==> config.mk <==
export PLATFORM = ihp-sg13g2
export DESIGN_NAME = vga_fb_arbiter
export DESIGN_NICKNAME = d
export VERILOG_FILES = /design/src/rtl/vga_fb_arbiter.sv
export SDC_FILE = /design/constraint.sdc
export NUM_CORES = 1
export LEC_CHECK = 0
export ABC_AREA = 1
export BUFFER_PORTS_ARGS = -buffer_cell sg13g2_buf_2
export CAP_MARGIN = 20
export CORE_UTILIZATION = 52
export DETAILED_ROUTE_END_ITERATION = 8
export PLACE_DENSITY = 0.85
export SLEW_MARGIN = 30
export SYNTH_ARGS = -nofsm -noshare
export SYNTH_HDL_FRONTEND = slang
export SYNTH_SLANG_ARGS = --single-unit
==> constraint.sdc <==
create_clock -name pxclk -period 3.6 [get_ports pxclk]
set_input_delay 0.36 -clock pxclk [delete_from_list [all_inputs] [get_ports pxclk]]
set_output_delay 0.36 -clock pxclk [all_outputs]
set_load 0.01 [all_outputs]
==> src/rtl/vga_fb_arbiter.sv <==
// Framebuffer RAM port arbiter: display scan-out has absolute priority, the CPU
// gets every other cycle. Also holds the tear-free double-buffered frame base.
module vga_fb_arbiter #(
  parameter int H_LINE = 640,
  parameter int V_LINE = 480,
  parameter int PX_W   = 4,
  parameter int WORD_W = 32,
  parameter int ADDR_W = 16
) (
  input  logic                       pxclk,
  input  logic                       rst_n,
  input  logic [$clog2(H_LINE)-1:0]  xaddr,
  input  logic [$clog2(V_LINE)-1:0]  yaddr,
  input  logic                       addr_valid,
  input  logic                       vsync,
  output logic [PX_W-1:0]            pixel,
  output logic                       pixel_valid,
  input  logic                       cpu_req,
  input  logic                       cpu_we,
  input  logic [ADDR_W-1:0]          cpu_addr,
  input  logic [WORD_W-1:0]          cpu_wdata,
  input  logic [WORD_W/8-1:0]        cpu_wstrb,
  output logic                       cpu_gnt,
  output logic                       cpu_rvalid,
  output logic [WORD_W-1:0]          cpu_rdata,
  input  logic                       base_wr,
  input  logic [ADDR_W-1:0]          base_wdata,
  output logic [ADDR_W-1:0]          base_active,
  output logic                       frame_start,
  output logic                       ram_en,
  output logic                       ram_we,
  output logic [ADDR_W-1:0]          ram_addr,
  output logic [WORD_W-1:0]          ram_wdata,
  output logic [WORD_W/8-1:0]        ram_wstrb,
  input  logic [WORD_W-1:0]          ram_rdata
);
  localparam int PPW = WORD_W / PX_W;
  localparam int LPW = $clog2(PPW);
  localparam int WPL = H_LINE / PPW;

  typedef enum logic [1:0] {OWN_NONE, OWN_DISP, OWN_CPU} owner_e;

  owner_e                       rd_owner;
  logic                         disp_fetch;
  logic [ADDR_W-1:0]            disp_addr;
  logic [PPW-1:0][PX_W-1:0]     shift_q;
  logic [1:0][LPW-1:0]          sel_pipe;
  logic [2:1]                   vld_pipe;
  logic                         vsync_q;
  logic [ADDR_W-1:0]            base_pending;

  // One fetch per PPW pixels, on the first pixel of each word.
  assign disp_fetch = addr_valid && (xaddr[LPW-1:0] == '0);
  assign disp_addr  = base_active + ADDR_W'(yaddr) * ADDR_W'(WPL)
                    + ADDR_W'(xaddr >> LPW);

  always_comb begin
    cpu_gnt   = 1'b0;
    ram_en    = 1'b0;
    ram_we    = 1'b0;
    ram_addr  = '0;
    ram_wdata = '0;
    ram_wstrb = '0;
    if (rst_n) begin
      if (disp_fetch) begin
        ram_en   = 1'b1;
        ram_addr = disp_addr;
      end else if (cpu_req) begin
        cpu_gnt   = 1'b1;
        ram_en    = 1'b1;
        ram_we    = cpu_we;
        ram_addr  = cpu_addr;
        ram_wdata = cpu_wdata;
        ram_wstrb = cpu_wstrb;
      end
    end
  end

  always_ff @(posedge pxclk) begin
    if (!rst_n) begin
      rd_owner     <= OWN_NONE;
      shift_q      <= '0;
      sel_pipe     <= '0;
      vld_pipe     <= '0;
      vsync_q      <= 1'b0;
      base_pending <= '0;
      base_active  <= '0;
    end else begin
      if (disp_fetch)             rd_owner <= OWN_DISP;
      else if (cpu_gnt && !cpu_we) rd_owner <= OWN_CPU;
      else                        rd_owner <= OWN_NONE;
      if (rd_owner == OWN_DISP) shift_q <= ram_rdata;
      vld_pipe <= {vld_pipe[1], addr_valid};
      sel_pipe <= {sel_pipe[0], xaddr[LPW-1:0]};
      vsync_q  <= vsync;
      // Swap takes the old pending value even if base_wr lands this cycle.
      if (frame_start) base_active <= base_pending;
      if (base_wr)     base_pending <= base_wdata;
    end
  end

  assign frame_start = rst_n && vsync && !vsync_q;
  assign cpu_rvalid  = rst_n && (rd_owner == OWN_CPU);
  assign cpu_rdata   = cpu_rvalid ? ram_rdata : '0;
  assign pixel_valid = rst_n && vld_pipe[2];
  assign pixel       = pixel_valid ? shift_q[sel_pipe[1]] : '0;
endmodule

## Yosys cells after proc, flatten, opt, wreduce, memory -nomap -nowiden

Index checks and enable logic that the tools add are counted.

- Flip-flop bits (word level): 75
- Bits of input ports: 126
- Output and inout bits: 110
- Logic and storage cells: 56

- $add $sub $neg: 2
- Multiply operators: 1
- $lt $le $gt $ge: 1
- Eq/ne operators: 2
- Multiplexer cells: 23
- Bitwise operators: 1
- Reductions and logical operators: 10

Operator list:

| kind | count |
|---|---|
| 32-bit 2-to-1 mux | 4 |
| 16-bit 2-to-1 mux | 3 |
| 4-bit 2-to-1 mux | 5 |
| 16-bit adder | 1 |
| 16-bit by 7-bit adder with 16-bit output | 1 |
| 4-bit binary-select mux with 3-bit select | 1 |
| 9-bit by 3-bit multiplier with 12-bit output (second input constant) | 1 |
| 1-bit 2-to-1 mux | 9 |
| 1-bit logical AND | 6 |
| 3-bit by 4-bit less-than comparator with 1-bit output (second input constant) | 1 |
| 3-bit logical NOT | 1 |
| 2-bit by 1-bit == test with 1-bit output (second input constant) | 1 |
| 2-bit == test (second input constant) | 1 |
| 1-bit logical NOT | 2 |
| 2-bit 2-to-1 mux | 1 |
| 2-bit OR reduction | 1 |
| 1-bit inverter | 1 |

## Depth between registers and ports, before layout

Gate-level depths: netlist (run 1).

- Word-level depth: 7
- Gate-level depth with buffers: 27
- Gate-level depth less buffers: 27

## Worst setup path before layout (run 1)

Ideal clock, no wire load.

- Kind: input to output
- Start: in yaddr[1]
- End: out ram_addr[15]
- Arrival: 1,809 ps
- Required time: 3,240 ps
- Slack: 1,431 ps
- Stages on the path: 24
- Path buffers: 0
- Cells stage by stage: xor2_1 -> inv_1 -> o21ai_1 -> nand2_2 -> nand2_2 -> nand2_2 -> nand2_2 -> a21oi_2 -> nor2b_2 -> nand2_2 -> nand2_2 -> nand2_2 -> nand2_2 -> xor2_1 -> inv_1 -> nand2_2 -> inv_2 -> nor2b_2 -> nand3_1 -> nand2_2 -> nand2_2 -> nand2_1 -> nand3_1 -> nand2_1

- Longest elaborated chain between the ends: 5

RTL lines:

| element | line | text |
|---|---|---|
| start, declared | 13 | `input logic [$clog2(V_LINE)-1:0] yaddr,` |
| 9-bit by 3-bit multiplier with 12-bit output | 54 | `assign disp_addr = base_active + ADDR_W'(yaddr) * ADDR_W'(WPL)` |
| 16-bit adder | 54 |  |
| 16-bit by 7-bit adder with 16-bit output | 55 | `+ ADDR_W'(xaddr >> LPW);` |
| 16-bit 2-to-1 mux | 65 | `if (disp_fetch) begin` |
| 16-bit 2-to-1 mux | 64 | `if (rst_n) begin` |
| end, declared | 32 | `output logic [ADDR_W-1:0] ram_addr,` |

Every way passes these cells.

## Final worst setup path (run 1)

- Start: reg base_active[0]
- End: out ram_addr[15]

- Longest elaborated chain between the ends: 4

RTL lines:

| element | line | text |
|---|---|---|
| start, declared | 28 | `output logic [ADDR_W-1:0] base_active,` |
| start signal, assigned | 97 | `if (frame_start) base_active <= base_pending;` |
| 16-bit adder | 54 |  |
| 16-bit by 7-bit adder with 16-bit output | 55 |  |
| 16-bit 2-to-1 mux | 65 |  |
| 16-bit 2-to-1 mux | 64 |  |

Every way passes these cells.

==> results.md, run 1 <==
| Result | Value | Unit |
| --- | --- | --- |
| Sequential area share after synthesis | 41.51 | % |
| Clock root buffer | buf_4 | - |
| Starting density of the core | 52.94 | % |
| Post-cts repair resize count | 0 | - |
| CP most frequent cell | nand2_2 | - |
| Synthesized-area fraction occupied by ao, oa, aoi and oai cells | 17.46 | % |
| Signal arrival time at the worst endpoint | 2.24 | ns |
| Die Area | 27380 | sq um |
| Fraction of the core area covered by cells at the end of the flow | 71.97 | % |
| Biggest area consumer among synthesized cells | dfrbpq_1 | - |
| Filler cell count in the final layout | 847 | - |
| Wire length of the first global-routing pass | 30760 | um |
| Unrepaired setup endpoints after global routing | no | - |
| Sw frac | 19.60 | % |
| Max-Slew Margin vs Limit | 87.93 | % |
| Die boundary height | 165.5 | um |
| Number of synthesized register bits | 75 | - |
| GRT Resource Usage Total | 9.811 | % |
| Max-fanout violation count | 1 | - |
| DRC marker count from the first detailed-route iteration | 235 | - |
| Number of hold violations in the final report | 0 | - |
| Total via count after detailed routing | 4998 | - |
| Clock tree from TritonCTS | built | - |
| Reported leakage power | 362.6 | nW |
| Leading cell type by number of instances after synthesis | inv_1 | - |
| Clock network power share | 26.9 | % |
| Number of standard cells in the layout, taps in and fillers out | 1026 | - |
| Row count | 34 | - |
| Crit path required time | 3.24 | ns |
| Highest achievable clock rate | 0.3841 | GHz |
| Least setup slack across all paths after layout | 0.9965 | ns |
| Top post-synthesis cells by area | dfrbpq_1 42%, o21ai_1 9.8%, a21oi_1 6.6% | - |
| Maximum level of the CTS H-tree | 4 | - |
| Area share of the largest cell type after synthesis | 41.51 | % |
| Number of max-capacitance violations reported | 0 | - |
| Placed cell count | 1004 | - |
| Worst Setup Slack post-DPL | 1.111 | ns |
| Reg clk slew, reported paths | 0.03 | ns |
| Final Net Count | 1149 | - |
| Commonest register cell after synthesis | dfrbpq_1 | - |
| Final Critical Period | 2.604 | ns |
| Capturing element type of the critical path | output port | - |
| Final routed wire length divided by cell count | 20.17 | um |
| R2r setup slk | 2.27 | ns |
| PnR Total Power | 2.051 | mW |
| Cell internal pwr | 1.649 | mW |
| Cell with the largest stage delay on the worst path | dfrbpq_1 | - |
| Result of the run | complete, but fails checks | - |
| Maximum resistive drop on vdd | 0.006245 | V |
| Count of buffers added by post-CTS timing repair for setup | 0 | - |
| Die outline width | 165.5 | um |
| Number of nets with antenna violations after routing | 0 | - |
| Number of remaining DRC errors | 0 | - |
| Vias per cell | 4.871 | - |
| Classification of the worst-slack hold path | in -> reg | - |
| Slew of the pin with the lowest slew margin | 0.3027 | ns |
| Critical Path Start Type | flop | - |
| Drt pass-1 iters | 4 | - |
| Number of global-route vias before repair | 4955 | - |
| Weighted congestion reported at the end of routability-driven placement | 0.5889 | - |
| Combinational family with the most area after synthesis | simple AND/OR/NAND/NOR gates | - |
| Leading post-synthesis cells by instance count | 101 x inv_1, 96 x o21ai_1, 75 x dfrbpq_1, 72 x nand2_1, 64 x a21oi_1 | - |
| Post-detailed-placement half-perimeter wirelength | 17830 | um |
| Gr ovfl total | 0 | - |
| Core box area | 16720 | sq um |
| Number of tap cells added at floorplan | 0 | - |
| WL final | 20700 | um |
| Top Ports | 236 | - |
| Final slew viol count | 0 | - |
| Synth warn | 1 | - |
| Number of antenna violations at the first check in global routing | 0 | - |
| Kind of critical path | reg -> out | - |
| Area growth from synthesis to final layout | 35.94 | % |
| Final count of negative-setup-slack endpoints | 0 | - |
| Setup TNS Final | 0 | ns |
| Portion of netlist area occupied by mux cells | 0.8200 | % |
| Count of unique library cells instantiated by Yosys | 25 | - |
| Maximum single-stage delay on the critical path | 0.24 | ns |
| Synthesized-area fraction occupied by and/or/nand/nor cells | 24.38 | % |
| Largest fanout of any net on the critical path | 4 | - |
| Xor and xnor area share after synthesis | 6.396 | % |
| Ratio of final minimum period to clock period | 72.32 | % |
| Power per cell area | 170.5 | nW/um^2 |
| Fraction of final layout cells with drive strength greater than 1 | 27.97 | % |
| Mean area per synthesized cell | 12.98 | sq um |
| Violated checks | fanout limit | - |
| Maximum count of clock buffers along a single path | 2 | - |
| Worst clock skew on the final layout | 0.003134 | ns |
| Maximum number of pins on one net before global-route repair | 17 | - |
| Portion of total power attributed to combinational logic | 15.7 | % |
| Relative contribution of sequential cells to total power | 57.3 | % |
| Number of buffers added by the clock tree synthesis step | 17 | - |
| Antenna Cells | 0 | - |
| Post-CTS Hold Buffers | 0 | - |
| Power spent charging and discharging nets | 0.4021 | mW |
| Clock insertion delay at the later pin of the skew report | 0.33 | ns |
| Synthesized area | 8851 | sq um |
| Total of buffers placed on input and output ports | 235 | - |
| Cell count after synthesis | 682 | - |
| Number of clock sinks | 75 | - |
-- per-layer routing --
layer   track usage (%)  wire length (um)  share of wire [%]
Metal4                0               402                1.9
Metal5                0                 0                  0
Metal3            15.08              8425                 41
Metal2            25.25             11870                 57
-- metrics by stage --
step | instance area [sq um] | hold slack (ns)
after floorplan | 9388 | 0.2412
after global placement | 11610 | 0.2436
after detailed placement | 11610 | 0.2480
after CTS | 12030 | 0.1374
after global routing | 12030 | 0.1271
final | 12030 | 0.1495
-- critical path: cells and delay by family (launching register included) --
family | cells | cell delay, ns
flip-flops | 1 | 0.24
buffers and inverters | 2 | 0.12
AND/OR/NAND/NOR | 26 | 1.53
-- worst paths after layout --
check / end / start / cells past startpoint
max: ram_addr[15] / base_active[0] / 28
min: rd_owner[1] / cpu_we / 2
max reg2reg: shift_q[29] / rd_owner[0] / 7
min reg2reg: vld_pipe[2] / vld_pipe[1] / 2
-- cell families (layout without fill, tap and decap cells) --
kind of cell / Yosys count / after routing
buf+inv: 139 / 409
xor+xnor: 39 / 39
other cells: 1 / 75
flops: 75 / 75
mux: 4 / 4
compound gates: 168 / 168
simple gates: 256 / 256
-- state kept, by name, indices dropped and copies added, names as in the netlist --
signal / flops
vsync_q: 1
shift_q: 32
base_pending: 16
base_active: 16
sel_pipe: 6
rd_owner: 2
vld_pipe: 2
-- cell type report --
cell class | count | area, sq um | area share [%]
tie | 75 | 544.3 | 4.524
clock inverter | 5 | 27.22 | 0.2262
multi-input combinational | 467 | 4342 | 36.09
sequential | 75 | 3674 | 30.54
clock buffer | 17 | 391.9 | 3.257
inverter | 102 | 557.0 | 4.630
timing repair buffer | 285 | 2495 | 20.74
-- cell usage in the layout, fill, tap and decap left out --
| master | n |
|---|---|
| nand3b_1 | 2 |
| xnor2_1 | 23 |
| nand2b_1 | 13 |
| nand3_1 | 29 |
| buf_2 | 235 |
| dfrbpq_1 | 75 |
| nand2_1 | 72 |
| xor2_1 | 16 |
| or2_1 | 1 |
| nor2b_1 | 43 |
| a22oi_1 | 5 |
| nor2_1 | 60 |
| nand2_2 | 29 |
| a21o_1 | 2 |
| buf_1 | 50 |
| a21oi_2 | 1 |
| nor3_1 | 1 |
| nor2b_2 | 4 |
| buf_4 | 1 |
| inv_1 | 106 |
| tiehi | 75 |
| a21oi_1 | 64 |
| mux2_1 | 4 |
| o21ai_1 | 96 |
| buf_8 | 16 |
| and2_1 | 2 |
| inv_2 | 1 |
-- power groups by stage --
stage          clock (mW)  combinational, mW  sequential [mW]
6_report            0.553              0.322             1.18
5_1_grt             0.595              0.358             1.18
4_1_cts             0.562              0.321             1.18
3_5_place_dp            0              0.320             1.19
3_3_place_gp            0              0.311             1.19
2_1_floorplan           0              0.203             1.19
No activity file was read; power rests on OpenSTA's default activity.
==> run 2, diff against run 1 <==
- ABC_AREA: 1 -> 0
- CORE_UTILIZATION: 52 -> 51
- PLACE_DENSITY: 0.85 -> 0.82
- clock period: 3.6 -> 2.45 ns (I/O delays scaled with it)
==> run 2 against run 1 <==
The flow finishes with violations (fanout limit, setup timing). Register-to-register slack worse by 1.2 ns. Setup slack got worse by 1.4 ns. Critical path depth fell by 12. Hold slack worse by 0.072 ns. Core utilization shrank 0.12 points. Critical path type unchanged. Largest cell class unchanged. Largest power group unchanged.
==> results.md, run 2 <==
| Result | Value | Unit | vs previous |
| --- | --- | --- | --- |
| Max-fanout violation count | 1 | - | unchanged |
| Maximum single-stage delay on the critical path | 0.26 | ns | +0.02 ns |
| Antenna Cells | 0 | - | unchanged |
| Top Ports | 236 | - | unchanged |
| Number of global-route vias before repair | 5450 | - | +10% |
| Number of hold violations in the final report | 0 | - | unchanged |
| Fraction of final layout cells with drive strength greater than 1 | 26.01 | % | -2.0 points |
| Cell with the largest stage delay on the worst path | a221oi_1 | - |  |
| Crit path required time | 2.20 | ns | -1.04 ns |
| Largest fanout of any net on the critical path | 7 | - | +3 |
| Leading cell types in the layout, fill and taps excluded | 245 x buf_2, 135 x and2_1, 127 x buf_1 | - |  |
| Ratio of final minimum period to clock period | 118.1 | % |  |
| Number of buffers added by the clock tree synthesis step | 17 | - | unchanged |
| Maximum count of clock buffers along a single path | 2 | - | unchanged |
| Wire length on Metal2 | 13100 | um | +10% |
| Maximum number of pins on one net before global-route repair | 17 | - | unchanged |
| Synth warn | 1 | - | unchanged |
| Biggest area consumer among synthesized cells | dfrbpq_1 | - |  |
| Total of buffers placed on input and output ports | 235 | - | unchanged |
| Worst Reg-to-Reg Cells | 6 | - | -1 |
| Leading cell type by number of instances after synthesis | and2_1 | - |  |
| Worst clock skew on the final layout | 0.005332 | ns | +0.002198 ns |
| Number of synthesized register bits | 75 | - | unchanged |
| Kind of critical path | reg -> out | - |  |
| Mean area per synthesized cell | 15.04 | sq um | +16% |
| Violated checks | fanout limit, setup timing | - |  |
| Number of antenna violations at the first check in global routing | 0 | - | unchanged |
| Start point of the worst min-delay path | xaddr[1] | - |  |
| Top metal layer carrying routed signals | Metal4 | - |  |
| Least setup slack across all paths after layout | -0.4431 | ns | -1.440 ns |
| Count of unique library cells instantiated by Yosys | 32 | - | +28% |
| Clock root buffer | buf_4 | - |  |
| Signal arrival time at the worst endpoint | 2.65 | ns | +0.41 ns |
| Number of nets with antenna violations after routing | 0 | - | unchanged |
| DRC marker count from the first detailed-route iteration | 283 | - | +20% |
| Number of clock sinks | 75 | - | unchanged |
| Flip-flop count of the largest register, all copies and words added | 32 | - | unchanged |
| Clock tree from TritonCTS | built | - |  |
| Die boundary height | 172.7 | um | +4.4% |
| Row count | 36 | - | +5.9% |
| Final slew viol count | 0 | - | unchanged |
| Final Net Count | 1174 | - | +2.2% |
| Top post-synthesis cells by area | dfrbpq_1 38%, and2_1 13%, mux2_1 9.8% | - |  |
| GRT Resource Usage Total | 10.19 | % | +0.38 points |
| Starting density of the core | 51.78 | % | -1.2 points |
| Max-Slew Margin vs Limit | 83.53 | % | -4.4 points |
| Worst Setup Slack post-DPL | -0.1952 | ns | -1.306 ns |
| Critical Path Start Type | flop | - |  |
| Number of max-capacitance violations reported | 0 | - | unchanged |
| Result of the run | complete, but fails checks | - |  |
| Core box area | 18680 | sq um | +12% |
| Top register by number of flip-flops | shift_q | - |  |
| Most frequent standard cell in the layout excluding fill and tap cells | buf_2 | - |  |
| Gr ovfl total | 0 | - | unchanged |
| Worst flop-to-flop path startpoint | rd_owner[0] | - |  |
| PnR Total Power | 3.122 | mW | +52% |
| Power per cell area | 232.7 | nW/um^2 | +36% |
| Reported leakage power | 416.6 | nW | +15% |
| Number of tap cells added at floorplan | 0 | - | unchanged |
| Slew of the pin with the lowest slew margin | 0.4129 | ns | +0.1102 ns |
| Metal4 routed wirelength | 668 | um | +66% |
| Cell count after synthesis | 643 | - | -5.7% |
| Hold depth | 2 | - | unchanged |
| Commonest register cell after synthesis | dfrbpq_1 | - |  |
| Area share of the largest cell type after synthesis | 37.99 | % | -3.5 points |
| Critical path, cell by cell | a22oi_1 -> o21ai_1 -> o21ai_1 -> a21oi_2 -> a221oi_1 -> a221oi_1 -> buf_2 -> o21ai_1 -> nand4_1 -> a221oi_1 -> a21o_2 -> a21oi_1 -> a221oi_1 -> xnor2_1 -> o21ai_1 -> buf_2 | - |  |
| Final routed wire length divided by cell count | 21.86 | um | +8.4% |
| Final count of negative-setup-slack endpoints | 7 | - | +7 |
| Unrepaired setup endpoints after global routing | yes | - |  |
| Sequential area share after synthesis | 37.99 | % | -3.5 points |
| Total via count after detailed routing | 5336 | - | +6.8% |
| Classification of the worst-slack hold path | in -> reg | - |  |
| Origin of the worst setup path | base_active[2] | - |  |
| Post-detailed-placement half-perimeter wirelength | 19160 | um | +7.5% |
| Fraction of the core area covered by cells at the end of the flow | 71.84 | % | -0.12 points |
| Reg clk slew, reported paths | 0.03 | ns | about the same |
| Area growth from synthesis to final layout | 38.75 | % |  |
| Routed wire length on Metal3 | 9423 | um | +12% |
| Weighted congestion reported at the end of routability-driven placement | 0.5607 | - | -4.8% |
| Leading post-synthesis cells by instance count | 135 x and2_1, 75 x dfrbpq_1, 71 x nand2_1, 58 x o21ai_1, 52 x mux2_1 | - |  |
| Capturing element type of the critical path | output port | - |  |
| Die outline width | 172.7 | um | +4.4% |
| Maximum resistive drop on vdd | 0.002776 | V | -56% |
| Wire length of the first global-routing pass | 35010 | um | +14% |
| Highest achievable clock rate | 0.3457 | GHz |  |
| Drt pass-1 iters | 4 | - | unchanged |
| Synthesized area | 9673 | sq um | +9.3% |
| Clock insertion delay at the later pin of the skew report | 0.33 | ns | about the same |
| Vias per cell | 5.029 | - | +3.2% |
| Die Area | 29830 | sq um | +9.0% |
| Final Critical Period | 2.893 | ns |  |
| Registers with the most flip-flops | shift_q (32), base_active (16), base_pending (16) | - |  |
| WL final | 23200 | um | +12% |
| Maximum level of the CTS H-tree | 4 | - | unchanged |
| Number of remaining DRC errors | 0 | - | unchanged |
==> run 2: changes by cell type after synthesis, moves of 7 or more <==
cell / delta
mux4_1: +8
nand3_1: -16
nor2b_1: -37
a21oi_1: -41
a221oi_1: +10
inv_1: -88
nor2_1: -36
o21ai_1: -38
mux2_1: +48
and2_1: +133
nand2_2: -29
a21o_1: +7
or2_1: +7
xnor2_1: +15
==> run 2: path summary, 6_finish.rpt <==
check,to,slack [ns]
worst max-delay path,ram_addr[15],-0.44
worst max register to register,shift_q[31],1.06
worst min register to register,sel_pipe[5],0.26
worst min-delay path,sel_pipe[1],0.08
==> run 2: layout make-up <==
cell class,instances,area (sq um)
flip-flops and latches,75,3680
inverters,13,70.76
multi-input cells,502,5523
repair buffers,364,3112
fillers,896,5260
tie cells,75,544.3
clock buffers,27,464.5
clock inverters,5,27.22
==> run 2: stage by stage <==
step           instances  TNS [ns]  area [sq um]  hold slack (ns)
2_1_floorplan        717   -0.1553         10220           0.2490
3_3_place_gp        1019   -0.2655         12780           0.2504
3_5_place_dp        1019   -0.5942         12780           0.2540
4_1_cts             1063    -1.976         13380          0.02105
5_1_grt             1061    -3.374         13420          0.05136
6_report            1061    -1.953         13420          0.07707
==> run 2: cells by family after synthesis <==
logic type | after synthesis | synth area share (%)
simple gates | 286 | 25.36
other cells | 1 | 0.07503
mux | 60 | 12.91
buf+inv | 65 | 5.177
flops | 75 | 37.99
xor+xnor | 49 | 7.353
compound gates | 107 | 11.14
==> run 2: metal layers <==
layer   track usage, %  vias up
Metal5               0        -
Metal4          0.1228        0
Metal3           14.90      101
Metal2           27.06     2270
Metal1               -     2965
==> run 2: critical path: cells and delay by family (launching register included) <==
kind,cells,cell delay (ns)
AO/OA/AOI/OAI,12,1.55
buffers and inverters,2,0.23
AND/OR/NAND/NOR,1,0.21
flip-flops,1,0.20
XOR/XNOR,1,0.13
==> run 2: what timing repair did <==
item | CTS | global route
setup buffers | 12 | 7
hold endpoints to repair | 0 | 1
resized for setup | 5 | 13
pin swaps | 7 | 18
hold buffers | 0 | 1
setup endpoints to repair | 6 | 8
==> run 2: report_power, final <==
part / internal, mW / switching, mW
combinational: 0.266 / 0.259
clock: 0.544 / 0.332
sequential: 1.70 / 0.0211
total: 2.51 / 0.611
